The PDK used here is ASAP7 with modified .lib files: the timing, capacitance and power values were changed, while the .lef, .gds and wire RC files are unchanged. All results below are for the modified .lib, and differ from what the original PDK gives.

## src/rtl/cfg_ram_loader_pkg.sv

```systemverilog
// Shared definitions for the config RAM loader: geometry, header layout,
// error-code bits and the loader FSM encoding.
package cfg_ram_loader_pkg;

    localparam int NUM_SRAM   = 8;
    localparam int CFG_DEPTH  = 4;
    localparam int ADDR_WIDTH = 2;
    localparam int DATA_WIDTH = 64;
    localparam int CNT_WIDTH  = 10;
    localparam int SEL_WIDTH  = 8;

    localparam logic [7:0] MAGIC = 8'hC5;

    // Header word layout
    localparam int HDR_SEL_LSB  = 0;
    localparam int HDR_ADDR_LSB = 8;
    localparam int HDR_CNT_LSB  = 16;
    localparam int HDR_TAG_LSB  = 56;

    // err_code bit positions and the matching one-hot masks
    localparam int ERR_BAD_HDR = 0;
    localparam int ERR_SHORT   = 1;
    localparam int ERR_RANGE   = 2;
    localparam logic [2:0] ERR_BAD_HDR_M = 3'(1 << ERR_BAD_HDR);
    localparam logic [2:0] ERR_SHORT_M   = 3'(1 << ERR_SHORT);
    localparam logic [2:0] ERR_RANGE_M   = 3'(1 << ERR_RANGE);

    // Sized forms of the geometry limits for width-clean compares
    localparam logic [SEL_WIDTH-1:0]  NUM_SRAM_S = SEL_WIDTH'(NUM_SRAM);
    localparam logic [ADDR_WIDTH:0]   DEPTH_S    = (ADDR_WIDTH+1)'(CFG_DEPTH);
    localparam logic [ADDR_WIDTH-1:0] LAST_ADDR  = ADDR_WIDTH'(CFG_DEPTH - 1);

    typedef enum logic [1:0] {
        ST_IDLE  = 2'd0,
        ST_DATA  = 2'd1,
        ST_DRAIN = 2'd2,
        ST_FIN   = 2'd3
    } state_t;

    // A header is unusable if its tag is wrong, it carries no payload,
    // or its start pointer lies outside the bank array.
    function automatic logic hdr_bad(input logic [7:0]            tag,
                                     input logic [CNT_WIDTH-1:0]  cnt,
                                     input logic [SEL_WIDTH-1:0]  sel,
                                     input logic [ADDR_WIDTH-1:0] addr);
        return (tag != MAGIC) || (cnt == '0) || (sel >= NUM_SRAM_S) ||
               ({1'b0, addr} >= DEPTH_S);
    endfunction

endpackage

```

## src/rtl/cfg_ram_loader_if.sv

```systemverilog
// Load stream in, shared bank write port out.
// Stream handshake: a word transfers on a rising clk edge where s_valid and
// s_ready are both high; the source holds s_data/s_last stable while s_valid
// is high and s_ready is low, and s_ready never depends on s_valid.
interface cfg_ram_loader_if;
    import cfg_ram_loader_pkg::*;

    logic                  s_valid;
    logic                  s_ready;
    logic [DATA_WIDTH-1:0] s_data;
    logic                  s_last;

    logic [SEL_WIDTH-1:0]  sram_sel;
    logic [ADDR_WIDTH-1:0] wr_addr;
    logic                  wr_en;
    logic [DATA_WIDTH-1:0] din;

    modport master (
        input  s_valid, s_data, s_last,
        output s_ready, sram_sel, wr_addr, wr_en, din
    );

    modport slave (
        output s_valid, s_data, s_last,
        input  s_ready, sram_sel, wr_addr, wr_en, din
    );
endinterface

```

## src/rtl/cfg_ram_loader_wr_ptr.sv

```systemverilog
// Bank/entry write pointer: loads from the header, steps through entries and
// rolls into the next bank; stops moving once it has left the bank array.
module cfg_wr_ptr
    import cfg_ram_loader_pkg::*;
(
    input  logic                  clk,
    input  logic                  rst,
    input  logic                  load_i,
    input  logic [SEL_WIDTH-1:0]  sel_ld_i,
    input  logic [ADDR_WIDTH-1:0] addr_ld_i,
    input  logic                  adv_i,
    output logic [SEL_WIDTH-1:0]  sel_o,
    output logic [ADDR_WIDTH-1:0] addr_o,
    output logic                  oor_o
);
    logic [SEL_WIDTH-1:0]  sel_q,  sel_d;
    logic [ADDR_WIDTH-1:0] addr_q, addr_d;

    assign oor_o = (sel_q >= NUM_SRAM_S);

    // Next pointer: load wins, advance only while still in range
    always_comb begin
        sel_d  = sel_q;
        addr_d = addr_q;
        if (load_i) begin
            sel_d  = sel_ld_i;
            addr_d = addr_ld_i;
        end else if (adv_i && !oor_o) begin
            if (addr_q == LAST_ADDR) begin
                addr_d = '0;
                sel_d  = sel_q + 1'b1;
            end else begin
                addr_d = addr_q + 1'b1;
            end
        end
    end

    // Pointer state
    always_ff @(posedge clk or posedge rst) begin
        if (rst) begin
            sel_q  <= '0;
            addr_q <= '0;
        end else begin
            sel_q  <= sel_d;
            addr_q <= addr_d;
        end
    end

    assign sel_o  = sel_q;
    assign addr_o = addr_q;
endmodule

```

## src/rtl/cfg_ram_loader.sv

```systemverilog
// Config RAM loader: parses a header word, then turns each payload word into
// one registered write on the shared bank write port, with status reporting.
module cfg_ram_loader
    import cfg_ram_loader_pkg::*;
(
    input  logic                 clk,
    input  logic                 rst,
    cfg_ram_loader_if.master     bus,
    output logic                 busy,
    output logic                 done,
    output logic                 err,
    output logic [2:0]           err_code,
    output logic [CNT_WIDTH-1:0] wr_count,
    output state_t               state_o
);
    state_t                state_q;
    logic                  s_ready_q, wr_en_q, busy_q, done_q, err_q;
    logic [SEL_WIDTH-1:0]  sel_q;
    logic [ADDR_WIDTH-1:0] addr_q;
    logic [DATA_WIDTH-1:0] din_q;
    logic [2:0]            err_code_q, err_data_d;
    logic [CNT_WIDTH-1:0]  wr_count_q, remain_q;

    logic                  hs, hdr_is_bad, last_word;
    logic [SEL_WIDTH-1:0]  ptr_sel;
    logic [ADDR_WIDTH-1:0] ptr_addr;
    logic                  ptr_oor;

    assign hs        = bus.s_valid & s_ready_q;
    assign last_word = (remain_q == CNT_WIDTH'(1));
    assign hdr_is_bad = hdr_bad(bus.s_data[HDR_TAG_LSB  +: 8],
                                bus.s_data[HDR_CNT_LSB  +: CNT_WIDTH],
                                bus.s_data[HDR_SEL_LSB  +: SEL_WIDTH],
                                bus.s_data[HDR_ADDR_LSB +: ADDR_WIDTH]);

    cfg_wr_ptr u_ptr (
        .clk       (clk),
        .rst       (rst),
        .load_i    (hs && (state_q == ST_IDLE)),
        .sel_ld_i  (bus.s_data[HDR_SEL_LSB  +: SEL_WIDTH]),
        .addr_ld_i (bus.s_data[HDR_ADDR_LSB +: ADDR_WIDTH]),
        .adv_i     (hs && (state_q == ST_DATA)),
        .sel_o     (ptr_sel),
        .addr_o    (ptr_addr),
        .oor_o     (ptr_oor)
    );

    // Error bits picked up by a payload word: suppressed write, early s_last,
    // or count exhausted before s_last
    always_comb begin
        err_data_d = err_code_q;
        if (ptr_oor)                     err_data_d = err_data_d | ERR_RANGE_M;
        if (bus.s_last && !last_word)    err_data_d = err_data_d | ERR_SHORT_M;
        if (!bus.s_last && last_word)    err_data_d = err_data_d | ERR_RANGE_M;
    end

    // Loader FSM with registered stream-ready, write port and status
    always_ff @(posedge clk or posedge rst) begin
        if (rst) begin
            state_q    <= ST_IDLE;
            s_ready_q  <= 1'b0;
            wr_en_q    <= 1'b0;
            busy_q     <= 1'b0;
            done_q     <= 1'b0;
            err_q      <= 1'b0;
            sel_q      <= '0;
            addr_q     <= '0;
            din_q      <= '0;
            err_code_q <= '0;
            wr_count_q <= '0;
            remain_q   <= '0;
        end else begin
            wr_en_q <= 1'b0;
            done_q  <= 1'b0;
            err_q   <= 1'b0;
            case (state_q)
                ST_IDLE: begin
                    s_ready_q <= 1'b1;
                    if (hs) begin
                        busy_q     <= 1'b1;
                        wr_count_q <= '0;
                        remain_q   <= bus.s_data[HDR_CNT_LSB +: CNT_WIDTH];
                        if (hdr_is_bad) begin
                            err_code_q <= ERR_BAD_HDR_M;
                            state_q    <= bus.s_last ? ST_FIN : ST_DRAIN;
                            s_ready_q  <= !bus.s_last;
                        end else if (bus.s_last) begin
                            err_code_q <= ERR_SHORT_M;
                            state_q    <= ST_FIN;
                            s_ready_q  <= 1'b0;
                        end else begin
                            err_code_q <= '0;
                            state_q    <= ST_DATA;
                        end
                    end
                end
                ST_DATA: begin
                    if (hs) begin
                        remain_q   <= remain_q - 1'b1;
                        err_code_q <= err_data_d;
                        if (!ptr_oor) begin
                            wr_en_q    <= 1'b1;
                            sel_q      <= ptr_sel;
                            addr_q     <= ptr_addr;
                            din_q      <= bus.s_data;
                            wr_count_q <= wr_count_q + 1'b1;
                        end
                        if (bus.s_last) begin
                            state_q   <= ST_FIN;
                            s_ready_q <= 1'b0;
                        end else if (last_word) begin
                            state_q <= ST_DRAIN;
                        end
                    end
                end
                ST_DRAIN: begin
                    if (hs && bus.s_last) begin
                        state_q   <= ST_FIN;
                        s_ready_q <= 1'b0;
                    end
                end
                ST_FIN: begin
                    s_ready_q <= 1'b1;
                    busy_q    <= 1'b0;
                    done_q    <= (err_code_q == '0);
                    err_q     <= (err_code_q != '0);
                    state_q   <= ST_IDLE;
                end
                default: state_q <= ST_IDLE;
            endcase
        end
    end

    assign bus.s_ready  = s_ready_q;
    assign bus.wr_en    = wr_en_q;
    assign bus.sram_sel = sel_q;
    assign bus.wr_addr  = addr_q;
    assign bus.din      = din_q;
    assign busy         = busy_q;
    assign done         = done_q;
    assign err          = err_q;
    assign err_code     = err_code_q;
    assign wr_count     = wr_count_q;
    assign state_o      = state_q;
endmodule

```

## src/flat_wrapper.sv

```systemverilog
// flat-port wrapper written by rule: the top's interface ports become plain ports
module cfg_ram_loader_flat import cfg_ram_loader_pkg::*;
  (clk, rst, busy, done, err, err_code, wr_count, state_o, bus_s_valid, bus_s_data, bus_s_last, bus_s_ready, bus_sram_sel, bus_wr_addr, bus_wr_en, bus_din);
  cfg_ram_loader_if bus_i ();
  input  logic clk;
  input  logic rst;
  output logic busy;
  output logic done;
  output logic err;
  output logic [2:0] err_code;
  output logic [CNT_WIDTH-1:0] wr_count;
  output state_t state_o;
  input wire logic [$bits(bus_i.s_valid)-1:0] bus_s_valid;
  input wire logic [$bits(bus_i.s_data)-1:0] bus_s_data;
  input wire logic [$bits(bus_i.s_last)-1:0] bus_s_last;
  output wire logic [$bits(bus_i.s_ready)-1:0] bus_s_ready;
  output wire logic [$bits(bus_i.sram_sel)-1:0] bus_sram_sel;
  output wire logic [$bits(bus_i.wr_addr)-1:0] bus_wr_addr;
  output wire logic [$bits(bus_i.wr_en)-1:0] bus_wr_en;
  output wire logic [$bits(bus_i.din)-1:0] bus_din;
  assign bus_i.s_valid = bus_s_valid;
  assign bus_i.s_data = bus_s_data;
  assign bus_i.s_last = bus_s_last;
  assign bus_s_ready = bus_i.s_ready;
  assign bus_sram_sel = bus_i.sram_sel;
  assign bus_wr_addr = bus_i.wr_addr;
  assign bus_wr_en = bus_i.wr_en;
  assign bus_din = bus_i.din;
  cfg_ram_loader u_core (.clk(clk), .rst(rst), .bus(bus_i), .busy(busy), .done(done), .err(err), .err_code(err_code), .wr_count(wr_count), .state_o(state_o));
endmodule
```

## config.mk

```make
export PLATFORM = asap7
export DESIGN_NAME = cfg_ram_loader_flat
export DESIGN_NICKNAME = d
export VERILOG_FILES = /design/src/rtl/cfg_ram_loader_pkg.sv /design/src/rtl/cfg_ram_loader_if.sv /design/src/rtl/cfg_ram_loader_wr_ptr.sv /design/src/rtl/cfg_ram_loader.sv /design/src/flat_wrapper.sv
export SDC_FILE = /design/constraint.sdc
export NUM_CORES = 1
export LEC_CHECK = 0
export BC_NLDM_LIB_FILES = /design/modified/asap7sc7p5t_AO_RVT_FF_nldm_211120.lib /design/modified/asap7sc7p5t_INVBUF_RVT_FF_nldm_220122.lib /design/modified/asap7sc7p5t_OA_RVT_FF_nldm_211120.lib /design/modified/asap7sc7p5t_SIMPLE_RVT_FF_nldm_211120.lib /design/modified/asap7sc7p5t_SEQ_RVT_FF_nldm_220123.lib
export BUFFER_PORTS_ARGS = -buffer_cell BUFx2_ASAP7_75t_R
export CAP_MARGIN = 20
export CORE_UTILIZATION = 49
export CORNER = BC
export DETAILED_ROUTE_END_ITERATION = 12
export PLACE_DENSITY = 0.75
export SYNTH_ARGS = -nofsm -noshare
export SYNTH_HDL_FRONTEND = slang
export SYNTH_SLANG_ARGS = --single-unit
```

## constraint.sdc

```tcl
# times in ps, capacitances in fF
create_clock -name clk -period 115 [get_ports clk]
set_input_delay 5.75 -clock clk [delete_from_list [all_inputs] [get_ports clk]]
set_output_delay 5.75 -clock clk [all_outputs]
set_load 1 [all_outputs]
```

## asap7_excerpts/config.mk

```make
# Excerpt of asap7/config.mk
# The design's config.mk overrides what is set with ?=.
export DONT_USE_CELLS          = *x1p*_ASAP7* *xp*_ASAP7*
export DONT_USE_CELLS          += SDF* ICG*
export PLACE_DENSITY ?= 0.60
export MIN_ROUTING_LAYER       ?= M2
export MIN_CLK_ROUTING_LAYER   ?= M4
export MAX_ROUTING_LAYER       ?= M7
```

## asap7_excerpts/tech.lef

```lef
# Excerpt of asap7/lef/asap7_tech_1x_201209.lef
LAYER M2
  TYPE ROUTING ;
  DIRECTION HORIZONTAL ;
  WIDTH 0.018 ;
  PITCH 0.045 0.036 ;
END M2
LAYER M3
  TYPE ROUTING ;
  DIRECTION VERTICAL ;
  PITCH 0.036 ;
  WIDTH 0.018 ;
END M3
LAYER M4
  TYPE ROUTING ;
  DIRECTION HORIZONTAL ;
  PITCH 0.048 ;
  WIDTH 0.024 ;
END M4
LAYER M5
  TYPE ROUTING ;
  DIRECTION VERTICAL ;
  PITCH 0.048 ;
  WIDTH 0.024 ;
END M5
LAYER M6
  TYPE ROUTING ;
  DIRECTION HORIZONTAL ;
  PITCH 0.064 ;
  WIDTH 0.032 ;
END M6
LAYER M7
  TYPE ROUTING ;
  DIRECTION VERTICAL ;
  PITCH 0.064 ;
  WIDTH 0.032 ;
  TYPE ROUTING ;
  DIRECTION VERTICAL ;
END M7
# Excerpt of asap7/lef/asap7sc7p5t_28_R_1x_220121a.lef
SITE asap7sc7p5t
  CLASS CORE ;
  SIZE 0.054 BY 0.270 ;
END asap7sc7p5t
```

## asap7_excerpts/setRC.tcl

```tcl
# Excerpt of asap7/setRC.tcl
# Resistance in kohm and capacitance in fF, per um of wire. Final timing uses extracted values instead.
set_layer_rc -layer M2 -resistance 4.62311E-02 -capacitance 1.84542E-01
set_layer_rc -layer M3 -resistance 3.63251E-02 -capacitance 1.53955E-01
set_layer_rc -layer M4 -resistance 2.03083E-02 -capacitance 1.89434E-01
set_layer_rc -layer M5 -resistance 1.93005E-02 -capacitance 1.71593E-01
set_layer_rc -layer M6 -resistance 1.18619E-02 -capacitance 1.76146E-01
set_layer_rc -layer M7 -resistance 1.25311E-02 -capacitance 1.47030E-01
set_wire_rc -signal -resistance 3.23151E-02 -capacitance 1.73323E-01
set_wire_rc -clock -resistance 5.13971E-02 -capacitance 1.44549E-01
```

## asap7_excerpts/modified/cells.lib

```liberty
/* Modified .lib (not the original ASAP7 values) */
/* An excerpt, not the whole library; the values are the modified ones that the flow read. Cells:
   for some kinds of gate, the type with the most instances after synthesis of the first run. It
   also covers part of the worst setup path after synthesis of the first run. Delay tables are given
   for some arcs of that path, cut to the rows and columns near its slews and loads. The other
   tables are samples, cut to their first index points. All files have the units and conditions of
   the first. Everything else is left out. */
/* /design/modified/asap7sc7p5t_AO_RVT_FF_nldm_211120.lib (modified) */
library (asap7sc7p5t_AO_RVT_FF_nldm_211120) {
  delay_model : table_lookup;
  capacitive_load_unit (1,ff);
  leakage_power_unit : "1pW";
  time_unit : "1ps";
  voltage_unit : "1V";
  nom_voltage : 0.77;
  lu_table_template (delay_template_7x7_x1) {
    variable_1 : input_net_transition;
    variable_2 : total_output_net_capacitance;
  }
  cell (AO21x1_ASAP7_75t_R) {
    area : 0.08748;
    leakage_power () {
      value : 189.455;
    }
    pin (Y) {
      direction : output;
      function : "(A1 * A2) + (B)";
      timing () {
        related_pin : "A2";
        timing_sense : positive_unate;
        timing_type : combinational;
        cell_rise (delay_template_7x7_x1) {
          index_1 ("5, 10");
          index_2 ("0.72, 1.44, 2.88");
          values ( \
            "10.5319, 12.4618, 15.9186", \
            "11.707, 13.6343, 17.0946" \
          );
        }
      }
    }
    pin (A1) {
      direction : input;
      capacitance : 0.483606;
    }
    pin (A2) {
      direction : input;
      capacitance : 0.494655;
    }
    pin (B) {
      direction : input;
      capacitance : 0.494881;
    }
  }
}
/* /design/modified/asap7sc7p5t_INVBUF_RVT_FF_nldm_220122.lib (modified) */
library (asap7sc7p5t_INVBUF_RVT_FF_nldm_211120) {
  lu_table_template (delay_template_7x7_x1) {
    variable_1 : input_net_transition;
    variable_2 : total_output_net_capacitance;
  }
  power_lut_template (power_template_7x7_x1) {
    variable_1 : input_transition_time;
    variable_2 : total_output_net_capacitance;
  }
  cell (BUFx2_ASAP7_75t_R) {
    area : 0.0729;
    leakage_power () {
      value : 120.9;
    }
    pin (Y) {
      direction : output;
      function : "A";
    }
    pin (A) {
      direction : input;
      capacitance : 0.519338;
    }
  }
  cell (BUFx3_ASAP7_75t_R) {
    area : 0.08748;
    pin (Y) {
      direction : output;
      function : "A";
      timing () {
        related_pin : "A";
        timing_sense : positive_unate;
        timing_type : combinational;
        cell_fall (delay_template_7x7_x1) {
          index_1 ("5, 10");
          index_2 ("2.88, 5.76, 11.52");
          values ( \
            "7.99571, 9.57122, 12.3539", \
            "8.93246, 10.504, 13.2878" \
          );
        }
      }
    }
    pin (A) {
      direction : input;
      capacitance : 0.624162;
    }
  }
  cell (INVx1_ASAP7_75t_R) {
    area : 0.04374;
    leakage_power () {
      value : 51.8598;
    }
    pin (Y) {
      direction : output;
      function : "!A";
      internal_power () {
        related_pin : "A";
        rise_power (power_template_7x7_x1) {
          index_1 ("5, 10, 20");
          index_2 ("0.72, 1.44, 2.88");
          values ( \
            "0.168603, 0.173646, 0.177783", \
            "0.162336, 0.165371, 0.168442", \
            "0.164525, 0.165711, 0.1667" \
          );
        }
      }
    }
    pin (A) {
      direction : input;
      capacitance : 0.533298;
    }
  }
  cell (INVx4_ASAP7_75t_R) {
    area : 0.08748;
    pin (Y) {
      direction : output;
      function : "!A";
      timing () {
        related_pin : "A";
        timing_sense : negative_unate;
        timing_type : combinational;
        cell_rise (delay_template_7x7_x1) {
          index_1 ("5, 10");
          index_2 ("2.88, 5.76");
          values ( \
            "2.98029, 4.15789", \
            "3.82382, 5.19722" \
          );
        }
      }
    }
    pin (A) {
      direction : input;
      capacitance : 2.02277;
    }
  }
}
/* /design/modified/asap7sc7p5t_OA_RVT_FF_nldm_211120.lib (modified) */
library (asap7sc7p5t_OA_RVT_FF_nldm_211120) {
  lu_table_template (delay_template_7x7_x1) {
    variable_1 : input_net_transition;
    variable_2 : total_output_net_capacitance;
  }
  power_lut_template (power_template_7x7_x1) {
    variable_1 : input_transition_time;
    variable_2 : total_output_net_capacitance;
  }
  cell (OA21x2_ASAP7_75t_R) {
    area : 0.10206;
    leakage_power () {
      value : 234.418;
    }
    pin (Y) {
      direction : output;
      function : "(A1 * B) + (A2 * B)";
      timing () {
        related_pin : "A1";
        timing_sense : positive_unate;
        timing_type : combinational;
        cell_rise (delay_template_7x7_x1) {
          index_1 ("5, 10, 20");
          index_2 ("1.44, 2.88");
          values ( \
            "14.3599, 16.6833", \
            "15.7017, 18.0256", \
            "18.2743, 20.5743" \
          );
        }
      }
      internal_power () {
        related_pin : "B";
        when : "(!A1 * A2)";
        rise_power (power_template_7x7_x1) {
          index_1 ("5, 10, 20");
          index_2 ("1.44, 2.88, 5.76");
          values ( \
            "0.240999, 0.252152, 0.26458", \
            "0.23445, 0.244863, 0.257952", \
            "0.229171, 0.236623, 0.241213" \
          );
        }
      }
    }
    pin (A1) {
      direction : input;
      capacitance : 0.612173;
    }
    pin (A2) {
      direction : input;
      capacitance : 0.642005;
    }
    pin (B) {
      direction : input;
      capacitance : 0.629958;
    }
  }
}
/* /design/modified/asap7sc7p5t_SIMPLE_RVT_FF_nldm_211120.lib (modified) */
library (asap7sc7p5t_SIMPLE_RVT_FF_nldm_250407) {
  lu_table_template (delay_template_7x7) {
    variable_1 : input_net_transition;
    variable_2 : total_output_net_capacitance;
  }
  cell (AND2x2_ASAP7_75t_R) {
    area : 0.08748;
    cell_leakage_power : 118.806;
    leakage_power () {
      value : 118.806;
    }
    pin (Y) {
      direction : output;
      function : "(A * B)";
    }
    pin (A) {
      direction : input;
      capacitance : 0.412835;
    }
    pin (B) {
      direction : input;
      capacitance : 0.421218;
    }
  }
  cell (AND3x1_ASAP7_75t_R) {
    area : 0.08748;
    pin (Y) {
      direction : output;
      function : "(A * B * C)";
      timing () {
        related_pin : "A";
        timing_sense : positive_unate;
        timing_type : combinational;
        cell_rise (delay_template_7x7) {
          index_1 ("5, 10, 20");
          index_2 ("1.44, 2.88, 5.76");
          values ( \
            "12.6755, 15.7014, 21.1373", \
            "13.5349, 16.5561, 22.0005", \
            "15.2672, 18.2979, 23.7392" \
          );
        }
      }
    }
    pin (A) {
      direction : input;
      capacitance : 0.476925;
    }
    pin (B) {
      direction : input;
      capacitance : 0.447086;
    }
    pin (C) {
      direction : input;
      capacitance : 0.471154;
    }
  }
  cell (NAND2x1_ASAP7_75t_R) {
    area : 0.08748;
    cell_leakage_power : 172.334;
    leakage_power () {
      value : 172.334;
    }
    pin (Y) {
      direction : output;
      function : "(!A) + (!B)";
    }
    pin (A) {
      direction : input;
      capacitance : 0.895553;
    }
    pin (B) {
      direction : input;
      capacitance : 0.896856;
    }
  }
  cell (NAND3x1_ASAP7_75t_R) {
    area : 0.16038;
    pin (Y) {
      direction : output;
      function : "(!A) + (!B) + (!C)";
      timing () {
        related_pin : "C";
        timing_sense : negative_unate;
        timing_type : combinational;
        cell_fall (delay_template_7x7) {
          index_1 ("5, 10, 20");
          index_2 ("0.72, 1.44, 2.88");
          values ( \
            "5.38362, 6.53526, 8.79515", \
            "6.01671, 7.22447, 9.50173", \
            "6.78544, 8.09521, 10.5495" \
          );
        }
      }
    }
    pin (A) {
      direction : input;
      capacitance : 1.17916;
    }
    pin (B) {
      direction : input;
      capacitance : 1.14703;
    }
    pin (C) {
      direction : input;
      capacitance : 1.10673;
    }
  }
  cell (NOR2x1_ASAP7_75t_R) {
    area : 0.08748;
    cell_leakage_power : 50.0015;
    leakage_power () {
      value : 50.0015;
    }
    pin (Y) {
      direction : output;
      function : "(!A * !B)";
      timing () {
        related_pin : "A";
        timing_sense : negative_unate;
        timing_type : combinational;
        cell_rise (delay_template_7x7) {
          index_1 ("5, 10, 20");
          index_2 ("0.72, 1.44, 2.88");
          values ( \
            "6.93307, 8.86336, 12.6387", \
            "8.1784, 10.1703, 13.9646", \
            "9.78279, 12.1577, 16.3737" \
          );
        }
      }
    }
    pin (A) {
      direction : input;
      capacitance : 0.958707;
    }
    pin (B) {
      direction : input;
      capacitance : 0.971687;
    }
  }
  cell (OR2x2_ASAP7_75t_R) {
    area : 0.08748;
    cell_leakage_power : 197.578;
    leakage_power () {
      value : 197.578;
    }
    pin (Y) {
      direction : output;
      function : "(A) + (B)";
    }
    pin (A) {
      direction : input;
      capacitance : 0.390401;
    }
    pin (B) {
      direction : input;
      capacitance : 0.388989;
    }
  }
  cell (OR5x1_ASAP7_75t_R) {
    area : 0.11664;
    pin (Y) {
      direction : output;
      function : "(A) + (B) + (C) + (D) + (E)";
      timing () {
        related_pin : "E";
        timing_sense : positive_unate;
        timing_type : combinational;
        cell_fall (delay_template_7x7) {
          index_1 ("10, 20");
          index_2 ("1.44, 2.88");
          values ( \
            "28.4089, 32.5389", \
            "29.5744, 33.6986" \
          );
        }
      }
    }
    pin (A) {
      direction : input;
      capacitance : 0.385791;
    }
    pin (B) {
      direction : input;
      capacitance : 0.355285;
    }
    pin (C) {
      direction : input;
      capacitance : 0.353922;
    }
    pin (D) {
      direction : input;
      capacitance : 0.354198;
    }
    pin (E) {
      direction : input;
      capacitance : 0.381921;
    }
  }
  cell (TIEHIx1_ASAP7_75t_R) {
    area : 0.04374;
    cell_leakage_power : 1.44429;
    leakage_power () {
      value : 1.44429;
    }
    pin (H) {
      direction : output;
      function : "1";
    }
  }
  cell (XNOR2x2_ASAP7_75t_R) {
    area : 0.16038;
    cell_leakage_power : 192.956;
    leakage_power () {
      value : 192.956;
    }
    pin (Y) {
      direction : output;
      function : "(A * B) + (!A * !B)";
    }
    pin (A) {
      direction : input;
      capacitance : 0.81168;
    }
    pin (B) {
      direction : input;
      capacitance : 0.760755;
    }
  }
  cell (XOR2x2_ASAP7_75t_R) {
    area : 0.16038;
    pin (Y) {
      direction : output;
      function : "(A * !B) + (!A * B)";
      timing () {
        related_pin : "B";
        timing_sense : non_unate;
        timing_type : combinational;
        cell_rise (delay_template_7x7) {
          index_1 ("10, 20");
          index_2 ("1.44, 2.88, 5.76");
          values ( \
            "23.1068, 25.4962, 29.5631", \
            "25.8006, 28.1879, 32.2569" \
          );
        }
      }
    }
    pin (A) {
      direction : input;
      capacitance : 0.746869;
    }
    pin (B) {
      direction : input;
      capacitance : 0.811305;
    }
  }
}
/* /design/modified/asap7sc7p5t_SEQ_RVT_FF_nldm_220123.lib (modified) */
library (asap7sc7p5t_SEQ_RVT_FF_nldm_220123) {
  lu_table_template (delay_template_7x7) {
    variable_1 : input_net_transition;
    variable_2 : total_output_net_capacitance;
  }
  power_lut_template (passive_power_template_7x1) {
    variable_1 : input_transition_time;
  }
  cell (DFFASRHQNx1_ASAP7_75t_R) {
    area : 0.37908;
    leakage_power () {
      value : 339.394;
    }
    pin (QN) {
      direction : output;
      function : "IQN";
      timing () {
        related_pin : "CLK";
        timing_sense : non_unate;
        timing_type : rising_edge;
        cell_fall (delay_template_7x7) {
          index_1 ("5, 10, 20");
          index_2 ("0.72, 1.44");
          values ( \
            "22.6439, 25.0732", \
            "23.5939, 26.0263", \
            "25.3312, 27.7598" \
          );
        }
      }
    }
    pin (CLK) {
      direction : input;
      capacitance : 0.477994;
      internal_power () {
        when : "(!D * !RESETN * !SETN * !QN)";
        rise_power (passive_power_template_7x1) {
          index_1 ("5, 10, 20");
          values ( \
            "0.27429, 0.270321, 0.266477" \
          );
        }
      }
    }
    pin (D) {
      direction : input;
      capacitance : 0.592258;
    }
    pin (RESETN) {
      direction : input;
      capacitance : 0.762764;
    }
    pin (SETN) {
      direction : input;
      capacitance : 1.10624;
    }
    ff (IQN,IQNN) {
      clear : "!SETN";
      clocked_on : "CLK";
      next_state : "!D";
      preset : "!RESETN";
    }
  }
}
```

Results with the modified .lib:
== Word-level counts from Yosys, hierarchy flattened ==
Cells that the tools add are included.
Word-level totals
  input bits: 68
  bits in registers: 114
  output and inout bits: 94
Cells by class
  eq/ne operators: 12
  multiplexer cells: 44
  reductions and logical operators: 26
  bitwise gates (word level): 2
  order comparisons: 2
  add/sub/neg operators: 4
Operators with widths (count)
  2-to-1 mux 10 bit: 5
  case mux 10 bit (2 select lines): 2
  2-to-1 mux 2 bit: 12
  2-to-1 mux 8 bit: 3
  >= comparator 8 x 4 -> 1 bit, second input constant: 2
  2-to-1 mux 3 bit: 5
  2-to-1 mux 1 bit: 13
  adder 10 x 1 -> 10 bit, second input constant: 1
  == test 10 x 1 -> 1 bit, second input constant: 1
  logical NOT 10 bit: 1
  subtractor 10 x 1 -> 10 bit, second input constant: 1
  AND reduction 3 bit: 3
  adder 8 x 1 -> 8 bit, second input constant: 1
  inequality test 8 bit, second input constant: 1
  case mux 2 bit (4 select lines): 1
  AND reduction 4 bit: 2
  nonzero test 2 bit: 4
  == test 2 bit, second input constant: 3
  logical AND 1 bit: 6
  inequality test 2 x 1 -> 1 bit, second input constant: 3
  case mux 3 bit (2 select lines): 1
  inequality test 2 bit, second input constant: 2
  case mux 1 bit (4 select lines): 1
  AND reduction 2 bit: 2
  11 further kinds: 14

== Logic depth before layout (Yosys ltp) ==
Gate-level depths: netlist of the first run.
  word-level depth: 7
  gate-level depth with buffers: 8
  gate-level depth less buffers: 6

== Cells and area by module ==
A second synthesis of the first run with hierarchy kept.
Second synthesis, totals
  cells, all modules: 573
  area total of the unflattened synthesis: 82.435 sq um
By module, submodules not included
  cfg_ram_loader: times used 1, seq. area each 39.424 sq um, area each 73.469 sq um, cells an instance 509
  cfg_wr_ptr: times used 1, seq. area each 3.791 sq um, area each 8.967 sq um, cells an instance 64

== Worst setup path before layout of the first run ==
No wires, ideal clock.
  path kind: reg2reg
  start point: register u_core.state_q[0], in the netlist u_core.state_o[0]
  end point: register u_core.u_ptr.sel_q[2], in the netlist u_core.u_ptr.sel_o[2]
  cell stages (with the launch flop): 8
  library setup time: 9.1 ps
  slack: -18.2 ps
  arrival: 124.1 ps
  clock period less this slack: 133.2 ps
  path through: DFFASRHQNx1 BUFx3 INVx4 AND3x1 NAND3x1 OR5x1 XOR2x2 AO21x1
On the way
  longest elaborated chain between the ends: 5
  elaborated cells on any way between the ends: 9
  classes of those cells: eq/ne (1); mux (1); reduce/logical (7)
Ends and longest elaborated chain
  start: declaration: RTL line cfg_ram_loader.sv:16  | state_t state_q;
  start signal: assignment: RTL line cfg_ram_loader.sv:85  | state_q <= bus.s_last ? ST_FIN : ST_DRAIN;
  == test 2 x 1 -> 1 bit: RTL line cfg_ram_loader.sv:42  | .adv_i (hs && (state_q == ST_DATA)),
  logical AND 1 bit: RTL line cfg_ram_loader.sv:42
  logical AND 1 bit: RTL line cfg_ram_loader_wr_ptr.sv:28  | end else if (adv_i && !oor_o) begin
  nonzero test 2 bit (no source line)
  AND reduction 2 bit (no source line)
  end signal: assignment: RTL line cfg_ram_loader_wr_ptr.sv:44  | sel_q <= sel_d;
  end: declaration: RTL line cfg_ram_loader_wr_ptr.sv:16  | logic [SEL_WIDTH-1:0] sel_q, sel_d;
Parallel ways exist; a longest one is shown, timed or not.
A chain may end at the register's enable or synchronous reset.

== Worst setup path in the final report of the first run ==
Same ends and word-level chain as after synthesis.

== Cells and area after synthesis of the first run, for the excerpt's cell types ==
Cells by type
  INVx1: count 117, area 5.118 sq um
  DFFASRHQNx1: count 114, area 43.215 sq um
  OA21x2: count 76, area 7.757 sq um
  OR2x2: count 55, area 4.811 sq um
  BUFx2: count 26, area 1.895 sq um
  AO21x1: count 22, area 1.925 sq um
  NAND2x1: count 22, area 1.925 sq um
  AND2x2: count 19, area 1.662 sq um
  AND3x1: count 15, area 1.312 sq um
  NOR2x1: count 11, area 0.962 sq um
  XNOR2x2: count 6, area 0.962 sq um
  OR5x1: count 3, area 0.350 sq um
  NAND3x1: count 1, area 0.160 sq um
  XOR2x2: count 1, area 0.160 sq um
  BUFx3: count 1, area 0.087 sq um
  INVx4: count 1, area 0.087 sq um
  TIEHIx1: count 1, area 0.044 sq um
  other types (16): count 57, area 6.634 sq um
  total: count 548, area 79.067 sq um

== Slew, load and delay along the worst setup path after synthesis of the first run ==
No wires, ideal clock.
Launch
  path kind: reg2reg
  clock arrival at the launching flip-flop: 0.0 ps
Arcs
  DFFASRHQNx1: timing arc CLK -> QN, transitions rise -> fall, input slew 0.0 ps, fanout 1, output load 0.62 fF, arc delay 21.4 ps
  BUFx3: timing arc A -> Y, transitions fall -> fall, input slew 8.5 ps, fanout 10, output load 7.43 fF, arc delay 11.0 ps
  INVx4: timing arc A -> Y, transitions fall -> rise, input slew 8.9 ps, fanout 10, output load 5.39 fF, arc delay 4.8 ps
  AND3x1: timing arc A -> Y, transitions rise -> rise, input slew 6.2 ps, fanout 4, output load 2.88 fF, arc delay 15.9 ps
  NAND3x1: timing arc C -> Y, transitions rise -> fall, input slew 14.5 ps, fanout 4, output load 1.87 fF, arc delay 8.3 ps
  OR5x1: timing arc E -> Y, transitions fall -> fall, input slew 11.3 ps, fanout 3, output load 1.83 fF, arc delay 29.7 ps
  XOR2x2: timing arc B -> Y, transitions fall -> rise, input slew 13.8 ps, fanout 1, output load 0.49 fF, arc delay 22.6 ps
  AO21x1: timing arc A2 -> Y, transitions rise -> rise, input slew 5.7 ps, fanout 1, output load 0.59 fF, arc delay 10.4 ps
At the end point
  arrival: 124.1 ps
  data required time: 105.9 ps
  slack: -18.2 ps

Results with the modified .lib:
==> results of run 1 <==
[what timing repair did]
item,in CTS,in global routing
gates cloned,0,10
resized for setup,7,75
pin swaps,8,31
hold buffers,95,22
setup endpoints to repair,71,83
setup buffers,4,17
endpoints found under the hold margin,98,22
[layer usage]
metal	part of all wire [%]	global-route usage (%)
M7	0	0
M2	32	22.9
M6	0	0
M5	3.9	3.69
M4	12	3.95
M3	53	24.2
[final timing paths]
| path | endpoint | slack, ps |
|---|---|---|
| worst max-delay path | u_core.u_ptr.sel_o[2]$_DFFE_PP0P_ | -10 |
| worst min-delay path | u_core.bus.din[40]$_DFFE_PP0P_ | 1 |
| worst max register to register | u_core.u_ptr.sel_o[2]$_DFFE_PP0P_ | -10 |
| worst min register to register | u_core.busy$_DFFE_PP0P_ | 26 |
| max in group asynchronous | u_core.remain_q[1]$_DFFE_PP0P_ | 74 |
| min in group asynchronous | u_core.bus.sram_sel[3]$_DFFE_PP0P_ | 4 |
[report_power, final]
group / leakage, nW / switching [mW] / internal, mW
Combinational: 97.6 / 1.11 / 1.51
Clock: 6.33 / 0.567 / 1.04
Sequential: 21.3 / 0.219 / 1.67
Total: 125 / 1.90 / 4.21
[layout make-up]
class                   count  area (sq um)
fillers                   667          33.3
clock inverters             2         0.175
flip-flops and latches    114          43.2
well taps                  92          2.68
multi-input cells         287          29.9
clock buffers              30          4.90
inverters                 119          5.41
tie cells                 114          4.99
repair buffers            377          32.3
[worst min-delay path: stages]
cell	delay, ps
BUFx2	6
BUFx2	6
OR2x2	12
OA21x2	10
[sequential cells by signal, indices dropped and copies added, names as in the netlist]
signal	count
u_core.bus.s_ready	1
u_core.bus.sram_sel	8
u_core.done	1
u_core.bus.wr_addr	2
u_core.u_ptr.sel_o	8
u_core.state_o	2
u_core.wr_count	10
u_core.err_code	3
u_core.u_ptr.addr_o	2
u_core.remain_q	10
u_core.busy	1
u_core.bus.din	64
u_core.err	1
u_core.bus.wr_en	1
[stage by stage]
stage | power (mW) | worst slack [ps] | hold slack (ps) | setup TNS [ps] | cells
global placement | 4.24 | -6.87 | 17.2 | -87.9 | 955
CTS | 6.01 | -6.90 | 0.0704 | -33.1 | 1086
global route | 6.31 | -12.0 | 0.0159 | -526 | 1135
detailed placement | 4.28 | -8.14 | 17.1 | -252 | 955
floorplan | 3.43 | -7.79 | 8.03 | -33.2 | 661
finish | 6.12 | -9.53 | 1.32 | -296 | 1135
[cell usage in the layout, fill, tap and decap left out, types with 3 or more instances in the layout]
cell / netlist / layout
BUFx2: 26 / 285
INVx1: 117 / 114
DFFASRHQNx1: 114 / 114
TIEHIx1: 1 / 114
OA21x2: 76 / 76
BUFx3: 1 / 64
OR2x2: 55 / 55
AO21x1: 22 / 22
BUFx6f: 0 / 22
AND2x2: 19 / 16
BUFx10: 0 / 16
NAND2x1: 22 / 14
BUFx12f: 0 / 12
NOR2x1: 11 / 11
AND3x1: 15 / 11
NAND2x2: 0 / 8
OR4x1: 8 / 8
OR3x1: 9 / 8
AND4x1: 7 / 6
XNOR2x2: 6 / 6
OA211x2: 6 / 6
AOI21x1: 6 / 6
BUFx4f: 0 / 5
OAI21x1: 4 / 4
AO221x1: 4 / 4
INVx2: 1 / 3
AND2x4: 0 / 3
AND3x4: 0 / 3
OR5x1: 3 / 3
[kinds of logic (layout without fill, tap and decap cells)]
| group | after synthesis | after routing | synth area share [%] |
|---|---|---|---|
| AOI/OAI and AO/OA | 126 | 126 | 16.9 |
| xor gates and xnor gates | 7 | 7 | 1.42 |
| buffers and inverters | 146 | 528 | 9.16 |
| DFF | 114 | 114 | 54.7 |
| other | 1 | 114 | 0.0553 |
| and+or+nand+nor | 154 | 154 | 17.8 |
==> summary.txt, run 1 <==
Detailed routing
  – Post-DRT Antenna Nets: 0
  – Routed via count: about 7100
  – Drt drc: 0
  – Wl on M2: just under 700 um
  – M3 wire length: ~1.1 mm
  – Via/cell ratio: ~6.2
  – DRT iter0 DRCs: 130
  – DR pass1 iterations: 4
  – Overall routed net length: between 2 and 2.5 mm
  – Post-DR wirelength/cell: around 1.9 um
  – Wire length on M4: around 250 um

Placement
  – IO buf count: around 160
  – Placed instance area: slightly above 100 sq um
  – DP Wirelength: ~1.4 mm
  – GPL Wtd Cong: about 0.57

Global route
  – GRT Util Overall: 11.2%
  – Vias in the first global route: ~6500
  – Total grt overflow: 0
  – First-pass GRT wire length: 3.07 mm
  – Largest net degree at the start of global routing: 28

Status
  – Violated checks: setup timing
  – Run status: complete, but fails checks

Cells and area
  – N_diodes: 0
  – Fin util: 78.8%
  – Total Nets Final: approximately 1100
  – Area growth from synthesis to layout: 56.3%
  – Share of cells above drive strength 1: 57.0%
  – Non-Filler Cell Area, Final: 124 sq um

Yosys
  – Register area share after synthesis: 54.7%
  – Synth top cells by count: 117 x INVx1, 114 x DFFASRHQNx1, 76 x OA21x2
  – Synth top area cells: DFFASRHQNx1 55%, OA21x2 9.8%, INVx1 6.5%, OR2x2 6.1%, AO21x1 2.4%
  – Post-synth top area share: roughly 55%
  – Asr flop ratio synth: 100%
  – Ys Warns: 1
  – Biggest area consumer among synthesized cells: DFFASRHQNx1
  – Mapped Area: a little under 80 sq um
  – Number of synthesized register bits: 114
  – Avg Inst Size Synth: between 0.1 and 0.15 sq um
  – Most common cell in the netlist: INVx1
  – Predominant post-synthesis flop cell: DFFASRHQNx1
  – Synth Instances: 548
  – Synth cell types: 33

CTS
  – Clock buffer depth: 2
  – Clock sink total: 114
  – CTS tree: built
  – CTS Buf Count: 17
  – CTS H-Tree Depth: 4
  – Clk slew on worst S/H paths: approximately 5.6 ps
  – Skew-Pair Late Insertion Delay: 33 ps
  – Root Buffer: BUFx4

STA
  – Max-slew violation count: 0
  – Unrepaired setup endpoints after global routing: yes
  – Peak Freq: between 8000 and 9000 MHz
  – Final setup violation count: 76
  – Final period util: 108%
  – Minimum clock period: 125 ps
  – Worst setup margin: -9.53 ps
  – Worst clock skew: ~2.6 ps
  – Worst Max-Slew Pin Slew: roughly 57 ps
  – Final hold viol count: 0
  – Slew margin rel.: around 82%

Floorplanning
  – Initial core utilization: 50.4%
  – I/O pin cnt: between 150 and 200
  – Die X: approximately 15 um
  – Core Area: roughly 160 sq um
  – Die H: roughly 15 um
  – Die ar.: between 200 and 250 sq um
  – Row count: 46

Critical path
  – Largest fanout on the critical path: 4
  – Worst path buffer plus inverter count: 2
  – CP startpoint: u_core.state_o[0]$_DFFE_PP0P_
  – CP cell instances: BUFx3 > INVx5 > AND3x4 > NAND3x2 > OR5x1 > XOR2x2 > AO21x1
  – Crit. path cell count: 7
  – Critical path type: flop to flop
  – Critical Path Max Stage Delay: 25 ps
  – Required time of the critical path: 138 ps
  – Reg-to-reg startpoint: u_core.state_o[0]$_DFFE_PP0P_
  – WP data arrival: 148 ps
  – Worst reg-to-reg path cell count: 7
  – CP max stage cell: OR5x1
  – Critical Path End Type: flop
  – CP Launch Type: flop
  – Top delay family on crit path: simple AND/OR/NAND/NOR gates

Power and ir drop
  – IR Drop Worst-Case VDD: 13.4 mV
  – Leakage: about 130 nW
  – P per Cell Area: a little under 50000 nW/um^2

Min path
  – Hold wc startpoint: bus_s_data[40]
  – Hold path depth: 4
  – Hold crit path type: primary input to flop

Run
  – Max-Cap Viols: 0
(Power assumes the default switching activity.)
==> inputs of run 2 (changes only) <==
--- a/config.mk
+++ b/config.mk
@@ -5,13 +5,17 @@
 export SDC_FILE = /design/constraint.sdc
 export NUM_CORES = 1
 export LEC_CHECK = 0
+export ABC_AREA = 1
 export BC_NLDM_LIB_FILES = /design/modified/asap7sc7p5t_AO_RVT_FF_nldm_211120.lib /design/modified/asap7sc7p5t_INVBUF_RVT_FF_nldm_220122.lib /design/modified/asap7sc7p5t_OA_RVT_FF_nldm_211120.lib /design/modified/asap7sc7p5t_SIMPLE_RVT_FF_nldm_211120.lib /design/modified/asap7sc7p5t_SEQ_RVT_FF_nldm_220123.lib
 export BUFFER_PORTS_ARGS = -buffer_cell BUFx2_ASAP7_75t_R
 export CAP_MARGIN = 20
-export CORE_UTILIZATION = 49
+export CELL_PAD_IN_SITES_DETAIL_PLACEMENT = 0
+export CELL_PAD_IN_SITES_GLOBAL_PLACEMENT = 1
+export CORE_MARGIN = 1.2
+export CORE_UTILIZATION = 39
 export CORNER = BC
 export DETAILED_ROUTE_END_ITERATION = 12
-export PLACE_DENSITY = 0.75
+export PLACE_DENSITY = 0.76
 export SYNTH_ARGS = -nofsm -noshare
 export SYNTH_HDL_FRONTEND = slang
 export SYNTH_SLANG_ARGS = --single-unit
Results with the modified .lib:
==> run 2 against run 1 <==
Against the previous run:
- the flow still finishes with violations (setup timing)
- worst setup slack better by 6.8 ps
- routed wire length is 4.9% higher
- clock-buffer cell count is 7 lower
- maximum frequency is 5.8% higher
- sequential share of layout area is 3.1 points lower
- register-to-register slack better by 7 ps
- highest routed layer unchanged
==> summary.txt, run 2 <==
Cells and area
  – Area growth from synthesis to layout: 53.9%
  – N_diodes: 0
  – Leading cell type in the layout, fill and taps excluded: BUFx2
  – Share of cells above drive strength 1: around 50%
  – Area of the multi-input gates: between 30 and 40 sq um
  – Most frequent cells in the layout: 362 x BUFx2, 140 x INVx1, 114 x DFFASRHQNx1, 114 x TIEHIx1, 70 x AO21x1
  – Fin util: between 60% and 70%
  – Total Nets Final: about 1200
  – Filler instances: 1152
  – Sequential Area: around 43 sq um
  – Non-Filler Cell Area, Final: around 140 sq um
  – Max reg flops: 64

Power and ir drop
  – NetSw: around 1.8 mW
  – Sw Ratio: approximately a third
  – Int Pwr: about 3.6 mW
  – Clock share of power: about two fifths
  – P per Cell Area: between 30000 and 40000 nW/um^2
  – Logic pwr share: between 30% and 40%
  – IR Drop Worst-Case VDD: roughly 12 mV
  – Leakage: ~130 nW
  – Sequential Power Share: between 20 and 25%

CTS
  – Clk slew on worst S/H paths: about 5.7 ps
  – Clock buffer depth: 2
  – Skew-Pair Late Insertion Delay: about 33 ps
  – CTS tree: built
  – CTS Buf Count: 17
  – Clock sink total: ~110
  – Root Buffer: BUFx4
  – CTS H-Tree Depth: 4

Detailed routing
  – Via/cell ratio: a little under 6
  – Overall routed net length: 2.25 mm
  – DR pass1 iterations: 4
  – Wl on M2: slightly below 900 um
  – M3 wire length: 1.10 mm
  – DRT iter0 DRCs: around 140
  – Drt drc: 0
  – Post-DRT Antenna Nets: 0
  – Post-DR wirelength/cell: between 1.5 and 2 um
  – Wire length on M4: between 150 and 200 um
  – Routed via count: around 7500

Critical path
  – Largest fanout on the critical path: 11
  – CP Launch Type: flop
  – CP cell instances: INVx4 > NAND2x2 > INVx2 > AND3x4 > NAND3x2 > BUFx6f > BUFx12f > AND2x2 > AO21x1
  – Crit. path cell count: 9
  – CP max stage cell: DFFASRHQNx1
  – Critical Path Max Stage Delay: about 28 ps
  – Worst r2r dst: u_core.bus.din[50]$_DFFE_PP0P_
  – WP data arrival: between 100 and 150 ps
  – CP startpoint: u_core.state_o[0]$_DFFE_PP0P_
  – Critical Path End Type: flop
  – Top delay family on crit path: simple AND/OR/NAND/NOR gates
  – Worst reg-to-reg path cell count: 9
  – Reg2reg setup slack: -3 ps
  – Worst path buffer plus inverter count: 4
  – Critical path type: flop to flop
  – Required time of the critical path: around 140 ps
  – Reg-to-reg startpoint: u_core.state_o[0]$_DFFE_PP0P_
  – Setup crit end: u_core.bus.din[50]$_DFFE_PP0P_

STA
  – Final hold viol count: 0
  – Slew margin rel.: between 80% and 90%
  – Minimum clock period: between 100 and 150 ps
  – Setup_tns: -14.7 ps
  – Worst Max-Slew Pin Slew: approximately 37 ps
  – Final setup violation count: 15
  – Worst clock skew: 2.57 ps
  – Max-slew violation count: 0
  – Peak Freq: approximately 8500 MHz
  – Unrepaired setup endpoints after global routing: yes
  – Final period util: 102%
  – Worst setup margin: -2.71 ps

Yosys
  – Biggest area consumer among synthesized cells: DFFASRHQNx1
  – Ys Warns: 1
  – Number of synthesized register bits: approximately 110
  – Post-synth top area share: between 40 and 50%
  – Asr flop ratio synth: between 90% and 100%
  – Synth top cells by count: 141 x INVx1, 114 x DFFASRHQNx1, 83 x AND2x2
  – Synth cell types: 33
  – Most common cell in the netlist: INVx1
  – Synth Instances: 654
  – Mapped Area: around 90 sq um
  – Register area share after synthesis: about 50%
  – Predominant post-synthesis flop cell: DFFASRHQNx1
  – Synth top area cells: DFFASRHQNx1 49%, AND2x2 8.2%, AO21x1 7.1%, INVx1 7.0%, NAND2x1 4.2%
  – Avg Inst Size Synth: about 0.13 sq um

Global route
  – First-pass GRT wire length: approximately 3.6 mm
  – Vias in the first global route: between 7000 and 8000
  – Total grt overflow: 0
  – GRT Util Overall: under 10%
  – Largest net degree at the start of global routing: 36

Floorplanning
  – Die H: 17.4 um
  – Initial core utilization: 39.6%
  – I/O pin cnt: roughly 160
  – Core Area: roughly 220 sq um
  – Row count: 55
  – Die X: 17.4 um
  – Die ar.: about 300 sq um

Placement
  – Setup WS pre-CTS: -0.617 ps
  – GPL Wtd Cong: around 0.56
  – DP Wirelength: 1.51 mm
  – IO buf count: between 150 and 200
  – Placed instance area: roughly 110 sq um

Status
  – Violated checks: setup timing
  – Run status: complete, but fails checks

Min path
  – Hold crit path type: primary input to flop

Run
  – Max-Cap Viols: 0
==> run 2: cell types whose count changed in the layout (fill, tap and decap cells not counted), sizes merged, moves of 8 or more <==
cell   change
AO21      +75
AND2      +65
OA21      -73
INV       +33
OR2       -53
NAND2     +22
NAND3     +12
OR4        -8
BUF       +27
AND3      +27
NOR2      +12
AOI21     +21
OR3        -8
==> run 2: cell type report <==
cell class	instances	area share [%]
Timing Repair Buffer	411	23.8
Tie cell	114	3.68
Clock buffer	23	4.19
Tap cell	110	2.37
Clock inverter	9	1.30
Inverter	149	4.94
Sequential cell	114	31.9
Multi-Input combinational cell	361	27.8
==> run 2: power groups by stage <==
stage	logic, mW	clock network [mW]	registers [mW]
6_report	2.03	2.07	1.31
3_3_place_gp	1.80	0	1.32
5_1_grt	2.14	2.15	1.33
2_1_floorplan	1.36	0	1.31
3_5_place_dp	1.81	0	1.32
4_1_cts	1.98	2.09	1.31
==> run 2: routing by layer <==
metal  part of all wire, %  GRT usage [%]  up-vias
M3                      49           18.2      473
M4                     8.8           2.18       91
M7                       0              0        -
M1                       -              -     2919
M6                       0              0        0
M5                     3.5           2.74        0
M2                      39           21.5     4040
==> run 2: stage by stage <==
stage | hold slack (ps) | total power, mW | std cells
2_1_floorplan | 9.27 | 2.67 | 767
3_3_place_gp | 16.1 | 3.13 | 1051
3_5_place_dp | 16.3 | 3.13 | 1051
4_1_cts | 0.0480 | 5.38 | 1285
5_1_grt | 0.133 | 5.62 | 1291
6_report | 1.93 | 5.42 | 1291
==> run 2: logic make-up after synthesis <==
family / after synthesis / synth area share (%)
compound gates: 141 / 16.1
xor+xnor: 6 / 1.09
buf+inv: 178 / 10.8
flops: 114 / 49.1
other cells: 1 / 0.0497
simple gates: 214 / 22.9
==> run 2: worst min-delay path, delay by kind of cell <==
kind	cells	cell delay [ps]
buffers and inverters	3	21
AOI/OAI and AO/OA	1	14
==> run 2: worst min-delay path by stage <==
stage | from | end | slack, ps | depth (start not counted)
2_1_floorplan | bus_s_data[6] | u_core.u_ptr.sel_o[6]$_DFFE_PP0P_ | 9 | 2
3_3_place_gp | rst | u_core.bus.din[7]$_DFFE_PP0P_ | 16 | 2
3_5_place_dp | rst | u_core.state_o[0]$_DFFE_PP0P_ | 16 | 2
4_1_cts | bus_s_data[21] | u_core.bus.din[21]$_DFFE_PP0P_ | 0.05 | 4
5_1_grt | bus_s_data[21] | u_core.bus.din[21]$_DFFE_PP0P_ | 0.1 | 4
6_report | bus_s_data[21] | u_core.bus.din[21]$_DFFE_PP0P_ | 2 | 4
==> run 2: what timing repair did <==
item                                    CTS  global route
endpoints found under the hold margin    97             0
gates cloned                              0             2
pin swaps                                 2            13
gates resized for setup                   2            28
hold buffers                            201             0
setup buffers                             1             4
endpoints found under the setup margin    6            69
==> inputs of run 3 (changes only) <==
--- a/config.mk
+++ b/config.mk
@@ -15,7 +15,7 @@
 export CORE_UTILIZATION = 39
 export CORNER = BC
 export DETAILED_ROUTE_END_ITERATION = 12
-export PLACE_DENSITY = 0.76
+export PLACE_DENSITY_LB_ADDON = 0.3
 export SYNTH_ARGS = -nofsm -noshare
 export SYNTH_HDL_FRONTEND = slang
 export SYNTH_SLANG_ARGS = --single-unit
Results with the modified .lib:
==> run 3 against run 2 <==
Against the previous run:
- worst setup slack gained 0.90 ps
- clock power shrank 16%
- design area shrank 2.0%
- the run still ends with setup timing unresolved
- global-route usage shrank 0.19 points
- total power shrank 6.7%
- worst hold slack lost 1.4 ps
- flip-flop and latch count is the same
- sequential share of layout area grew 0.64 points
- critical endpoint is now u_core.wr_count[0]$_DFFE_PP0P_
- die area is the same
==> summary.txt, run 3 (synthesized netlist as in run 2, its figures left out) <==
STA
  – Worst clock skew: ~2.6 ps
  – Hold WS: 0.534 ps
  – Peak Freq: 8560 MHz
  – Final hold viol count: 0
  – Unrepaired setup endpoints after global routing: yes
  – Max-slew violation count: 0
  – Worst setup margin: -1.81 ps
  – Minimum clock period: around 120 ps
  – Setup_tns: -14.1 ps
  – Final period util: 102%
  – Final setup violation count: 17
  – Slew margin rel.: between 80% and 90%
  – Worst Max-Slew Pin Slew: 49.1 ps

Floorplanning
  – I/O pin cnt: approximately 160
  – Initial core utilization: 39.6%
  – Die H: about 17 um
  – Die ar.: roughly 300 sq um
  – Die X: ~17 um
  – Core Area: about 220 sq um
  – Row count: 55

Cells and area
  – N_diodes: 0
  – Max reg flops: 64
  – Area growth from synthesis to layout: 50.8%
  – Most frequent cells in the layout: 362 x BUFx2, 140 x INVx1, 114 x DFFASRHQNx1, 114 x TIEHIx1, 71 x AO21x1
  – Layout Cells excl Fill: between 1000 and 1500
  – Total Nets Final: approximately 1200
  – Fin util: around three fifths
  – Non-Filler Cell Area, Final: roughly 130 sq um
  – Share of cells above drive strength 1: about half
  – Leading cell type in the layout, fill and taps excluded: BUFx2

Min path
  – Hold wc startpoint: bus_s_last
  – Hold crit path type: primary input to flop

CTS
  – Clock buffer depth: 2
  – CTS tree: built
  – Clk slew on worst S/H paths: 6 ps
  – CTS H-Tree Depth: 4
  – CTS Buf Count: 17
  – Clock sink total: between 100 and 150
  – Root Buffer: BUFx4
  – Skew-Pair Late Insertion Delay: approximately 33 ps

Power and ir drop
  – Leakage: 128 nW
  – Total power: around 5.1 mW
  – P per Cell Area: approximately 38000 nW/um^2
  – IR Drop Worst-Case VDD: 12.5 mV

Global route
  – GRT Util Overall: ~9%
  – Total grt overflow: 0
  – First-pass GRT wire length: approximately 3.5 mm
  – Largest net degree at the start of global routing: 33
  – Vias in the first global route: 7104

Critical path
  – Critical path type: flop to flop
  – CP startpoint: u_core.state_o[0]$_DFFE_PP0P_
  – Reg-to-reg startpoint: u_core.state_o[0]$_DFFE_PP0P_
  – Largest fanout on the critical path: 6
  – WP data arrival: 140 ps
  – Critical Path End Type: flop
  – Required time of the critical path: roughly 140 ps
  – CP Launch Type: flop

Detailed routing
  – Post-DR wirelength/cell: around 1.7 um
  – Drt drc: 0
  – DR pass1 iterations: 3
  – Via/cell ratio: roughly 5.8
  – Overall routed net length: around 2.2 mm
  – DRT iter0 DRCs: a little under 100
  – Routed via count: 7481
  – Post-DRT Antenna Nets: 0

Placement
  – DP Wirelength: 1.50 mm
  – GPL Wtd Cong: about 0.54
  – Placed instance area: ~110 sq um
  – Setup WS pre-CTS: 2.57 ps
  – IO buf count: roughly 160
  – Placed insts: ~1100

Status
  – Run status: complete, but fails checks
  – Violated checks: setup timing

Run
  – Max-Cap Viols: 0
## run 3: timing repair
action	4_1_cts	5_1_grt
hold buffers	198	1
endpoints found under the hold margin	162	1
setup endpoints to repair	0	43
resized for setup	0	23
setup buffers	0	7
## run 3: path summary, 6_finish.rpt
check                                                         end  depth (start not counted)  slack, ps
worst min register to register  u_core.u_ptr.sel_o[6]$_DFFE_PP0P_                          1         25
max in group asynchronous           u_core.bus.din[0]$_DFFE_PP0P_                          6         89
worst max register to register     u_core.wr_count[0]$_DFFE_PP0P_                         10         -2
min in group asynchronous          u_core.bus.din[44]$_DFFE_PP0P_                          6          5
worst max-delay path               u_core.wr_count[0]$_DFFE_PP0P_                         10         -2
worst min-delay path               u_core.err_code[1]$_DFFE_PP0P_                          5        0.5
## run 3: critical path, stage by stage (launching register included)
cell	delay, ps
DFFASRHQNx1	29
INVx4	4
NAND2x2	5
INVx2	3
AND3x4	11
NAND3x2	10
BUFx6f	9
NAND2x2	8
BUFx3	11
BUFx3	8
AOI21x1	6
## run 3: per-layer routing
| metal | routed length, um | vias up | GRT usage (%) | share of wire (%) |
|---|---|---|---|---|
| M7 | 0 | - | 0 | 0 |
| M6 | 0 | 0 | 0 | 0 |
| M5 | 64 | 0 | 2.39 | 2.9 |
| M4 | 184 | 89 | 2.59 | 8.3 |
| M3 | 1060 | 402 | 17.5 | 48 |
| M2 | 905 | 4073 | 21.3 | 41 |
| M1 | - | 2917 | - | - |
## run 3: final cells by class
type,instances,area (sq um)
timing repair buffer,410,32.0
clock buffer,25,4.86
inverter,149,6.69
tap,110,3.21
multi-input combinational,361,37.3
tie,114,4.99
sequential,114,43.2
fill,1202,89.3
clock inverter,7,0.583
## run 3: where the power goes
part	leakage [nW]	switching, mW	internal (mW)
registers	21.2	0.176	1.14
clock network	7.01	0.623	1.10
logic	100	0.964	1.05
total	128	1.76	3.29
